--- src/rtl/jtframe_cen_pll.sv ---
// jtframe_cen_pll: CH fractional clock enables at clk*num/den with toggle outputs and a lock flag
module jtframe_cen_pll #(
    parameter int CH       = 4,
    parameter int CW       = 16,
    parameter int LOCK_CYC = 30,
    parameter int LCW      = 8,
    localparam int CHW     = (CH > 1) ? $clog2(CH) : 1
) (
    input  logic           clk,
    input  logic           rst_n,
    input  logic           cfg_we,
    input  logic [CHW-1:0] cfg_ch,
    input  logic [CW-1:0]  cfg_num,
    input  logic [CW-1:0]  cfg_den,
    input  logic           align,
    output logic [CH-1:0]  cen,
    output logic [CH-1:0]  tgl,
    output logic           locked
);
    logic [CW-1:0]  num_q[CH], num_d[CH], den_q[CH], den_d[CH], acc_q[CH], acc_d[CH];
    logic [CW:0]    sum[CH];
    logic [CH-1:0]  cen_q, cen_d, tgl_q, tgl_d, hit, go, fire;
    logic [LCW-1:0] lcnt_q, lcnt_d;
    logic           locked_q, locked_d, wr_ok, run;

    assign wr_ok = cfg_we && (32'(cfg_ch) < 32'(CH));
    // a valid write stalls every channel in the same cycle it lands
    assign run   = locked_q && !wr_ok;

    always_comb begin
        lcnt_d   = wr_ok ? '0 : locked_q ? lcnt_q : lcnt_q + 1'b1;
        locked_d = !wr_ok && (locked_q || lcnt_q == LCW'(LOCK_CYC - 1));
        for (int i = 0; i < CH; i++) begin
            hit[i]   = wr_ok && cfg_ch == CHW'(i);
            num_d[i] = hit[i] ? cfg_num : num_q[i];
            den_d[i] = hit[i] ? cfg_den : den_q[i];
            sum[i]   = {1'b0, acc_q[i]} + {1'b0, num_q[i]};
            go[i]    = run && !align && |num_q[i] && |den_q[i];
            fire[i]  = go[i] && sum[i] >= {1'b0, den_q[i]};
            // saturated ratios reset the phase so acc never reaches den
            acc_d[i] = !go[i] ? '0 : !fire[i] ? sum[i][CW-1:0] :
                       num_q[i] >= den_q[i] ? '0 : CW'(sum[i] - {1'b0, den_q[i]});
            cen_d[i] = fire[i];
            tgl_d[i] = (align || hit[i]) ? 1'b0 : tgl_q[i] ^ fire[i];
        end
    end

    always_ff @(posedge clk or negedge rst_n) begin
        if (!rst_n) begin
            for (int i = 0; i < CH; i++) begin
                num_q[i] <= '0;
                den_q[i] <= CW'(1);
                acc_q[i] <= '0;
            end
            cen_q    <= '0;
            tgl_q    <= '0;
            lcnt_q   <= '0;
            locked_q <= 1'b0;
        end else begin
            num_q    <= num_d;
            den_q    <= den_d;
            acc_q    <= acc_d;
            cen_q    <= cen_d;
            tgl_q    <= tgl_d;
            lcnt_q   <= lcnt_d;
            locked_q <= locked_d;
        end
    end

    assign cen    = cen_q;
    assign tgl    = tgl_q;
    assign locked = locked_q;
endmodule

--- config.mk ---
export PLATFORM = ihp-sg13g2
export DESIGN_NAME = jtframe_cen_pll
export DESIGN_NICKNAME = d
export VERILOG_FILES = /design/src/rtl/jtframe_cen_pll.sv
export SDC_FILE = /design/constraint.sdc
export NUM_CORES = 1
export LEC_CHECK = 0
export ABC_AREA = 1
export BUFFER_PORTS_ARGS = -buffer_cell sg13g2_buf_2
export CAP_MARGIN = 25
export CORE_UTILIZATION = 50
export CTS_CLUSTER_DIAMETER = 200
export DETAILED_ROUTE_END_ITERATION = 6
export HOLD_SLACK_MARGIN = 0.12
export PLACE_DENSITY = 0.75
export RECOVER_POWER = 25
export SETUP_SLACK_MARGIN = 0.3
export SLEW_MARGIN = 30
export SYNTH_ARGS = -nofsm -noshare
export SYNTH_HDL_FRONTEND = slang
export SYNTH_SLANG_ARGS = --single-unit
--- constraint.sdc ---
create_clock -name clk -period 2.4 [get_ports clk]
set_clock_uncertainty 0.05 [all_clocks]
set_input_delay 0.12 -clock clk [delete_from_list [all_inputs] [get_ports clk]]
set_output_delay 0.12 -clock clk [all_outputs]
set_load 0.05 [all_outputs]
==> impl_results.md, run 1 <==
* Post-DR vias/cell at about 6
* Final hold vios at 0
* IO Count at between 40 and 50
* Antenna-violating nets left at 0
* Unique cell type count in the Yosys netlist at 32
* Switch Pwr at 3510 µW
* RSZ-0062 raised after global routing: true
* Power consumption at around 12000 µW
* Initial antenna violation count at 0
* Worst Path Required at 2.54 ns
* Seq cells post-synth at 209
* Starting density of the core at between 50% and 60%
* Status: finished, violations left
* Max-fanout violation count at 0
* Buf/Inv on CP at 23
* Vias in the first global route at 15400
* Layout area overhead at 27.1%
* Detailed-route via count at between 15000 and 20000
* Max incr delay on CP at 0.21 ns
* Final Critical Period at ~3.1 ns
* Setup TNS at -27.96 ns
* Share of cells above drive strength 1 at around 13%
* Failing checks: negative setup slack
* Crit path max-delay family: buffers and inverters
* First-pass GRT wire length at 103 mm
* Peak VDD IR at 8420 µV
* H-tree levels at 2
* Syn_area_per_cell at about 12 µm²
* DPL Wire Length at about 47 mm
* CTS root buffer: buf_8
* Worst setup path startpoint: num_q[33]$_DFFE_PN0P_
* DRC viols at 0
* RePlAce Congestion at 0.512
* Setup crit end kind: flop
* Synth Net Count at 2226
* Slew headroom at ~83%
* Iter 0 DRT Violations at 1566
* Critical path's slowest cell: dfrbpq_2
* Die height at approximately 270 µm
* Max Slew Vio Count at 0
* Critical path class: flop to flop
* Final WL at between 60 and 70 mm
* Hold depth at 3
* Nets at ~2900
* Placed insts at between 2000 and 3000
* Total core area at 53500 µm²
* Largest net degree at the start of global routing at 9
* Tap cell count at 0
* R2R depth at 33
* Clock power frac at about a quarter
* Reg-to-Reg End: acc_q[35]$_DFF_PN0_
* Final period utilization at 128%
* Global route total overflow at 0
* Sw Ratio at between 20% and 30%
* Clk Latency, worst-skew pair at between 0.3 and 0.4 ns
* Internal power at ~8900 µW
* CTS max path bufs at 3
* Clk sinks at around 210
* Clock slew at reported path FFs at ~0.030 ns
* CTS tree: done
* MaxCap Viol Count at 0
* Hold Crit Start: cfg_num[14]
* Port Buffers at 46
* Synthesized instance count at ~2200
* Critical-path maximum fanout at 3
* Final hold slack at between 0.1 and 0.15 ns
* Worst reg2reg startpoint: num_q[33]$_DFFE_PN0P_
* Overall die area at between 70000 and 80000 µm²
* Drt pass-1 iters at 5
* ANT cells at 0
* TritonCTS Buffers at 32
* Synth warnings at 1
* Fin cells at 2831
* Final WS setup at -0.672 ns
* Row Count at slightly above 60
* Wirelength per Cell at 24.6 µm
* Sequential share of the synthesized area at roughly 38%
* Die W at 267 µm
* Worst path most repeated cell: buf_1
* Max Clk Rate at 0.325 GHz
* Comb power frac at a little under a third
* Gr usage total at a little under an eighth
* Synthesized area at ~27000 µm²
* Setup-failing EPs final at about 70
* Final Core Density at between 60 and 70%
* End of the worst hold path: num_q[62]$_DFFE_PN0P_
* Cell Pwr Density at ~360 nW/µm²
* Arr. time, crit path at approximately 3.2 ns
* Filler cells at ~2700
* Seq pwr share at between 40 and 50%
* CP Launch Type: flop
* Leak Pwr at 1.45 µW
* Worst-Margin Slew at approximately 0.43 ns
* Min-Delay Path Class: input pin to flop
* R2R Setup Slk at -0.67 ns
## power groups by stage
stage	combinational (µW)	clock, µW	sequential, µW
final	3950	2960	5470
after global routing	4300	3070	5500
after CTS	3490	2940	5450
after detailed placement	2910	0	5470
after global placement	2790	0	5470
after floorplan	2300	0	5220
## state kept, by name, summed over array words and instances (netlist names)
signal	count
acc_q	64
den_q	64
num_q	64
lcnt_q	8
cen	4
tgl	4
locked	1
## Yosys cell counts
cell,count,share of area [%]
nand2_1,575,15
inv_1,255,5.1
o21ai_1,226,7.6
dfrbpq_1,209,38
nor2_1,145,3.9
buf_1,141,3.8
nand3_1,139,4.7
a21oi_1,80,2.7
nand2b_1,64,2.2
xnor2_1,52,2.8
xor2_1,42,2.3
a22oi_1,38,1.5
nor4_1,32,1.3
nand2_2,30,1.2
nor2b_1,29,0.98
buf_8,25,2.2
nor3_1,19,0.64
and2_1,16,0.54
nand4_1,14,0.57
nand3b_1,13,0.61
or2_1,9,0.30
a21o_1,6,0.28
inv_2,6,0.16
a221oi_1,4,0.22
buf_2,4,0.13
buf_4,4,0.22
nand2b_2,3,0.16
and3_1,2,0.094
inv_4,2,0.081
nor2_2,2,0.081
buf_16,1,0.17
or2_2,1,0.040
## final cells by class
type / instances / area (µm²) / area share, %
repair buffers: 783 / 6870 / 20.1
flip-flops and latches: 209 / 10300 / 30.0
clock inverters: 1 / 5.44 / 0.0159
multi-input cells: 1541 / 14200 / 41.4
inverters: 263 / 1510 / 4.41
clock buffers: 34 / 1430 / 4.19
## per-layer routing
layer   vias up  track usage [%]  wire, µm
Metal2     7761             31.0     35100
Metal5        -          0.00957       196
Metal4       40             1.57      7970
Metal3     1117             16.5     26500
Metal1     8368                -         -
## repair_timing
action | in CTS | in global routing
pin swaps | 77 | 88
endpoints found under the setup margin | 72 | 72
hold endpoints to repair | 107 | 0
cloned | 0 | 0
hold buffers | 38 | 0
gates resized for setup | 101 | 101
setup buffers | 172 | 77
## placed cells by master (no fill, tap or decap), types with 32 or more instances in the layout
cell           netlist  layout
xor2_1              42      42
nand3_1            139     139
nand2_1            575     466
nor2_1             145     119
dlygate4sd3_1        0      38
nor4_1              32      32
xnor2_1             52      52
buf_2                4      72
o21ai_1            226     226
nand2b_1            64      63
buf_1              141     645
nand2_2             30     139
inv_1              255     254
a22oi_1             38      38
a21oi_1             80      64
dfrbpq_1           209     191
buf_16               1      41
## worst max path at each step
| stage | to | slack (ns) | cells past startpoint |
|---|---|---|---|
| after detailed placement | acc_q[0]$_DFF_PN0_ | -0.33 | 27 |
| after global placement | acc_q[59]$_DFF_PN0_ | -0.20 | 27 |
| after global routing | acc_q[37]$_DFF_PN0_ | -0.81 | 33 |
| final | acc_q[35]$_DFF_PN0_ | -0.67 | 33 |
| after floorplan | acc_q[61]$_DFF_PN0_ | -0.16 | 28 |
| after CTS | acc_q[51]$_DFF_PN0_ | -0.24 | 26 |
## stage by stage
step	cell area, µm²	worst slack [ns]
finish	34300	-0.672
floorplan	27300	-0.160
global placement	29400	-0.198
global route	34300	-0.808
detailed placement	29400	-0.325
CTS	33300	-0.238
## cell families (layout without fill, tap and decap cells)
family	count (synthesis)	after routing	share of synthesized area [%]
compound gates	354	354	12.3
simple gates	1093	1093	32.7
xor+xnor	94	94	5.06
buf+inv	438	1081	11.9
flops	209	209	38.0
## tightest hold or removal path, cell delays in order
cell and delay [ns]:
buf_2 0.06, inv_1 0.16, o21ai_1 0.10
Power figures use the tool's default switching activity.
==> run 2, diff against run 1 <==
- CELL_PAD_IN_SITES_DETAIL_PLACEMENT: default -> 1
- CELL_PAD_IN_SITES_GLOBAL_PLACEMENT: default -> 2
- CORE_UTILIZATION: 50 -> 36
- PLACE_DENSITY: 0.75 -> 0.84
==> run 2 against run 1 <==
  * The flow still finishes with violations (negative setup slack)
  * Routed wire length up 44%
  * Core utilization decreased by 14 points
  * Die area up 33%
  * Clock power rose by 4%
  * Non-clock buffer count increased by 356
  * Power up 12%
  * Clock-buffer cell count is the same
  * First-iteration DRC count grew 14%
  * Cell count up 13%
  * Critical path depth shrank 5
  * Critical endpoint is now acc_q[4]$_DFF_PN0_
  * Largest cell class unchanged
==> impl_results.md, run 2 (synthesis gave the netlist of run 1 again) <==
* Share of cells above drive strength 1 at around 16%
* Die W at ~310 µm
* Leading cell type in the layout, fill and taps excluded: buf_1
* H-tree levels at 2
* Failing checks: negative setup slack
* Overall die area at 95300 µm²
* Power consumption at 13800 µW
* Detailed-route via count at approximately 20000
* Final hold vios at 0
* CTS tree: done
* Fin cells at between 3000 and 4000
* Post-DR vias/cell at approximately 6.2
* Vias in the first global route at roughly 18000
* Worst reg2reg startpoint: num_q[1]$_DFFE_PN0P_
* Setup crit end kind: flop
* CP Launch Type: flop
* Layout area overhead at 38.5%
* Total core area at approximately 74000 µm²
* Biggest regs: acc_q x64, den_q x64, num_q x64
* Die height at about 300 µm
* Clk Latency, worst-skew pair at between 0.3 and 0.4 ns
* Final WS setup at -1.03 ns
* Global route total overflow at 0
* ANT cells at 0
* Drt pass-1 iters at 5
* Critical path class: flop to flop
* RePlAce Congestion at 0.460
* Max incr delay on CP at 0.23 ns
* Clock slew at reported path FFs at ~0.030 ns
* MaxCap Viol Count at 0
* CTS root buffer: buf_8
* Row Count at just over 70
* Max Clk Rate at 0.292 GHz
* Starting density of the core at a little over a third
* IO Count at 47
* Clk sinks at between 200 and 250
* Worst-Margin Slew at approximately 0.56 ns
* Worst path most repeated cell: nand2_2
* Placed insts at roughly 2500
* First-pass GRT wire length at around 140 mm
* Most frequent cells in the layout: buf_1 (885), nand2_1 (460), inv_1 (252)
* Cell Pwr Density at approximately 370 nW/µm²
* Hold Crit Start: cfg_den[10]
* DRC viols at 0
* CTS max path bufs at 3
* Setup-failing EPs final at 72
* Worst Path Required at 2.49 ns
* Arr. time, crit path at between 3 and 4 ns
* R2R Setup Slk at -1.03 ns
* Gr usage total at 12.4%
* Peak VDD IR at 9780 µV
* Max Slew Vio Count at 0
* Status: finished, violations left
* Largest net degree at the start of global routing at 9
* Wirelength per Cell at 31.4 µm
* Final hold slack at 0.150 ns
* DPL Wire Length at approximately 56 mm
* Leak Pwr at approximately 2.1 µW
* Critical path's slowest cell: o21ai_1
* Final period utilization at 143%
* Final Critical Period at 3.43 ns
* Max-fanout violation count at 0
* Nets at 3224
* Worst setup path startpoint: num_q[1]$_DFFE_PN0P_
* Initial antenna violation count at 0
* RSZ-0062 raised after global routing: true
* Final WL at 100 mm
* Min-Delay Path Class: input pin to flop
* Antenna-violating nets left at 0
* Iter 0 DRT Violations at 1784
* Tap cell count at 0
* Port Buffers at between 40 and 50
* Critical-path maximum fanout at 7
* TritonCTS Buffers at 32
* Slew headroom at 77.7%
## run 2: changes by cell type in the layout (fill, tap and decap cells not counted), sizes merged
| cell | previous run | this run |
|---|---|---|
| buf | 779 | 1139 |
| dlygate4sd3 | 38 | 34 |
## run 2: timing repair
item | 4_1_cts | 5_1_grt
hold endpoints to repair | 120 | 0
resized for setup | 106 | 232
setup endpoints to repair | 72 | 72
hold buffers | 34 | 0
setup buffers | 483 | 86
pin swaps | 106 | 87
## run 2: layout make-up
class | count | area [µm²]
inverter | 263 | 1510
multi-input combinational | 1541 | 14300
sequential | 209 | 10300
clock buffer | 34 | 1430
fill | 5736 | 37000
clock inverter | 1 | 5.44
timing repair buffer | 1139 | 9860
## run 2: routing by layer
layer   part of all wire (%)  wire length (µm)  vias to the layer above  global-route usage [%]
Metal1                     -                 -                     9085                       -
Metal2                    53             52900                     9556                    32.7
Metal3                    36             35600                     1240                    16.3
Metal4                    12             11600                        7                    2.41
Metal5                 0.054                54                        -                       0
## run 2: final timing paths
kind	end	cells after the start
worst min-delay path	den_q[26]$_DFFE_PN0P_	3
max in group asynchronous	num_q[24]$_DFFE_PN0P_	4
worst min register to register	lcnt_q[7]$_DFFE_PN0P_	1
worst max-delay path	acc_q[4]$_DFF_PN0_	28
worst max register to register	acc_q[4]$_DFF_PN0_	28
min in group asynchronous	acc_q[33]$_DFF_PN0_	2
## run 2: report_power, final
part           internal [µW]  switching [µW]
logic                   2440            2800
registers               5130             366
clock network           1900            1180
total                   9480            4350
## run 2: through the flow
step	utilization, %	instance area [µm²]	worst slack [ns]	setup TNS (ns)
after floorplan	-	27300	-0.160	-3.26
after global placement	39.9	29600	-0.259	-14.38
final	50.2	37300	-1.03	-48.09
after global routing	50.2	37300	-1.20	-62.47
after CTS	48.0	35700	-0.332	-16.89
after detailed placement	39.9	29600	-0.434	-25.62
## run 2: critical path, delay by kind of cell, from the launching register on
family / cells / cell delay (ns)
buffers and inverters: 3 / 0.35
AOI/OAI and AO/OA: 2 / 0.41
xor gates and xnor gates: 1 / 0.20
and+or+nand+nor: 22 / 1.98
DFF: 1 / 0.21
==> run 3, diff against run 2 <==
- CTS_BUF_LIST: default -> sg13g2_buf_4 sg13g2_buf_8 sg13g2_buf_16
- TNS_END_PERCENT: default -> 1
==> run 3 against run 2 <==
  * The flow still finishes with violations (negative setup slack)
  * Clock power fell by 2%
  * Sequential share of layout area rose by 4.0 points
  * Core utilization decreased by 6.4 points
  * Final area is 13% lower
  * Non-clock buffer count fell by 444
  * Die area did not move
==> impl_results.md, run 3 (synthesis gave the netlist of run 1 again) <==
* Vias in the first global route at 16300
* Wirelength per Cell at around 27 µm
* Worst path most repeated cell: buf_1
* Starting density of the core at roughly 36%
* CP Launch Type: flop
* Iter 0 DRT Violations at approximately 850
* Drt pass-1 iters at 4
* Worst-Margin Slew at about 0.46 ns
* Critical path's slowest cell: dfrbpq_2
* Leak Pwr at roughly 2.5 µW
* Final hold vios at 0
* Final design instance area without fill at approximately 33000 µm²
* Max-fanout violation count at 0
* Overall die area at about 95000 µm²
* Max Slew Vio Count at 0
* Total core area at approximately 74000 µm²
* Share of cells above drive strength 1 at 8.13%
* Die W at around 310 µm
* Setup crit end kind: flop
* CTS root buffer: buf_8
* Slew headroom at between 80 and 90%
* Leading cell type in the layout, fill and taps excluded: buf_1
* Tap cell count at 0
* Post-DP Area at roughly 30000 µm²
* Antenna-violating nets left at 0
* Cell Pwr Density at 368 nW/µm²
* Die height at between 300 and 400 µm
* Max incr delay on CP at 0.19 ns
* Largest net degree at the start of global routing at 9
* Setup-failing EPs final at 72
* DPL Wire Length at between 50 and 60 mm
* DRC viols at 0
* Status: finished, violations left
* First-pass GRT wire length at 114 mm
* DP Worst Slack at -0.431 ns
* Final Critical Period at a little over 3 ns
* Final period utilization at 128%
* Failing checks: negative setup slack
* Gr usage total at just over 10%
* RSZ-0062 raised after global routing: true
* Setup TNS at -24.75 ns
* Peak VDD IR at roughly 7700 µV
* Final WS setup at -0.682 ns
* Final Core Density at a little over two fifths
* CTS tree: done
* Row Count at between 70 and 80
* RePlAce Congestion at around 0.45
* H-tree levels at 2
* Metal2 wire length at approximately 42 mm
* CTS max path bufs at 3
* Post-DR vias/cell at roughly 6
* Biggest regs: acc_q x64, den_q x64, num_q x64
* TritonCTS Buffers at 32
* Most frequent cells in the layout: buf_1 (575), nand2_1 (543), inv_1 (255)
* Global route total overflow at 0
* Arr. time, crit path at 3.22 ns
* Max Clk Rate at about 0.32 GHz
* Worst Path Required at between 2 and 3 ns
* Clk sinks at around 210
* Power consumption at approximately 12000 µW
* Critical path class: flop to flop
* Port Buffers at 46
* Initial antenna violation count at 0
* Detailed-route via count at between 15000 and 20000
* Final WL at 74.8 mm
* MaxCap Viol Count at 0
* Min-Delay Path Class: input pin to flop
* DR WL Metal4 at about 3.2 mm
* Clock slew at reported path FFs at 0.03 ns
* Layout area overhead at 20.8%
* Critical-path maximum fanout at 3
* IO Count at 47
* Clk Latency, worst-skew pair at 0.32 ns
* Nets at ~2800
* ANT cells at 0
* Metal3 wire length at between 20 and 30 mm
[run 3: routing by layer]
layer   up-vias  track usage, %  share of wire (%)
Metal1     8191               -                  -
Metal5        -               0             0.0067
Metal2     7561            26.3                 56
Metal4        4           0.758                4.3
Metal3      377            14.7                 40
[run 3: path summary, 6_finish.rpt]
check	start	end	slack (ns)	cells past startpoint
worst max-delay path	num_q[48]$_DFFE_PN0P_	acc_q[52]$_DFF_PN0_	-0.68	34
worst min-delay path	cfg_num[3]	num_q[35]$_DFFE_PN0P_	0.13	3
worst max register to register	num_q[48]$_DFFE_PN0P_	acc_q[52]$_DFF_PN0_	-0.68	34
worst min register to register	lcnt_q[7]$_DFFE_PN0P_	lcnt_q[7]$_DFFE_PN0P_	0.24	1
max in group asynchronous	rst_n	num_q[60]$_DFFE_PN0P_	0.98	5
min in group asynchronous	rst_n	acc_q[38]$_DFF_PN0_	0.51	2
[run 3: critical path, delay by kind of cell, from the launching register on]
family / cells / cell delay (ns)
flip-flops: 1 / 0.19
XOR/XNOR: 2 / 0.27
AND/OR/NAND/NOR: 5 / 0.36
AO/OA/AOI/OAI: 3 / 0.37
buffers and inverters: 24 / 1.72
[run 3: power breakdown]
| part | switching [µW] | total [µW] | internal (µW) |
|---|---|---|---|
| Clock | 1110 | 3020 | 1900 |
| Combinational | 1980 | 3480 | 1500 |
| Sequential | 338 | 5470 | 5130 |
[run 3: what timing repair did]
item | in CTS | in global routing
endpoints found under the setup margin | 72 | 72
setup buffers | 142 | 7
pin swaps | 27 | 21
hold buffers | 32 | 0
resized for setup | 35 | 49
endpoints found under the hold margin | 98 | 0
[run 3: layout make-up]
| type | count | area, µm² |
|---|---|---|
| inverters | 263 | 1460 |
| fillers | 5716 | 41800 |
| clock buffers | 34 | 1430 |
| multi-input cells | 1541 | 13700 |
| clock inverters | 1 | 5.44 |
| repair buffers | 695 | 5710 |
| flip-flops and latches | 209 | 10300 |
[run 3: through the flow]
| stage | hold slack (ns) | instances |
|---|---|---|
| after global routing | 0.126 | 2743 |
| after CTS | 0.123 | 2736 |
| after floorplan | 0.152 | 2188 |
| after global placement | 0.227 | 2527 |
| final | 0.129 | 2743 |
| after detailed placement | 0.239 | 2527 |
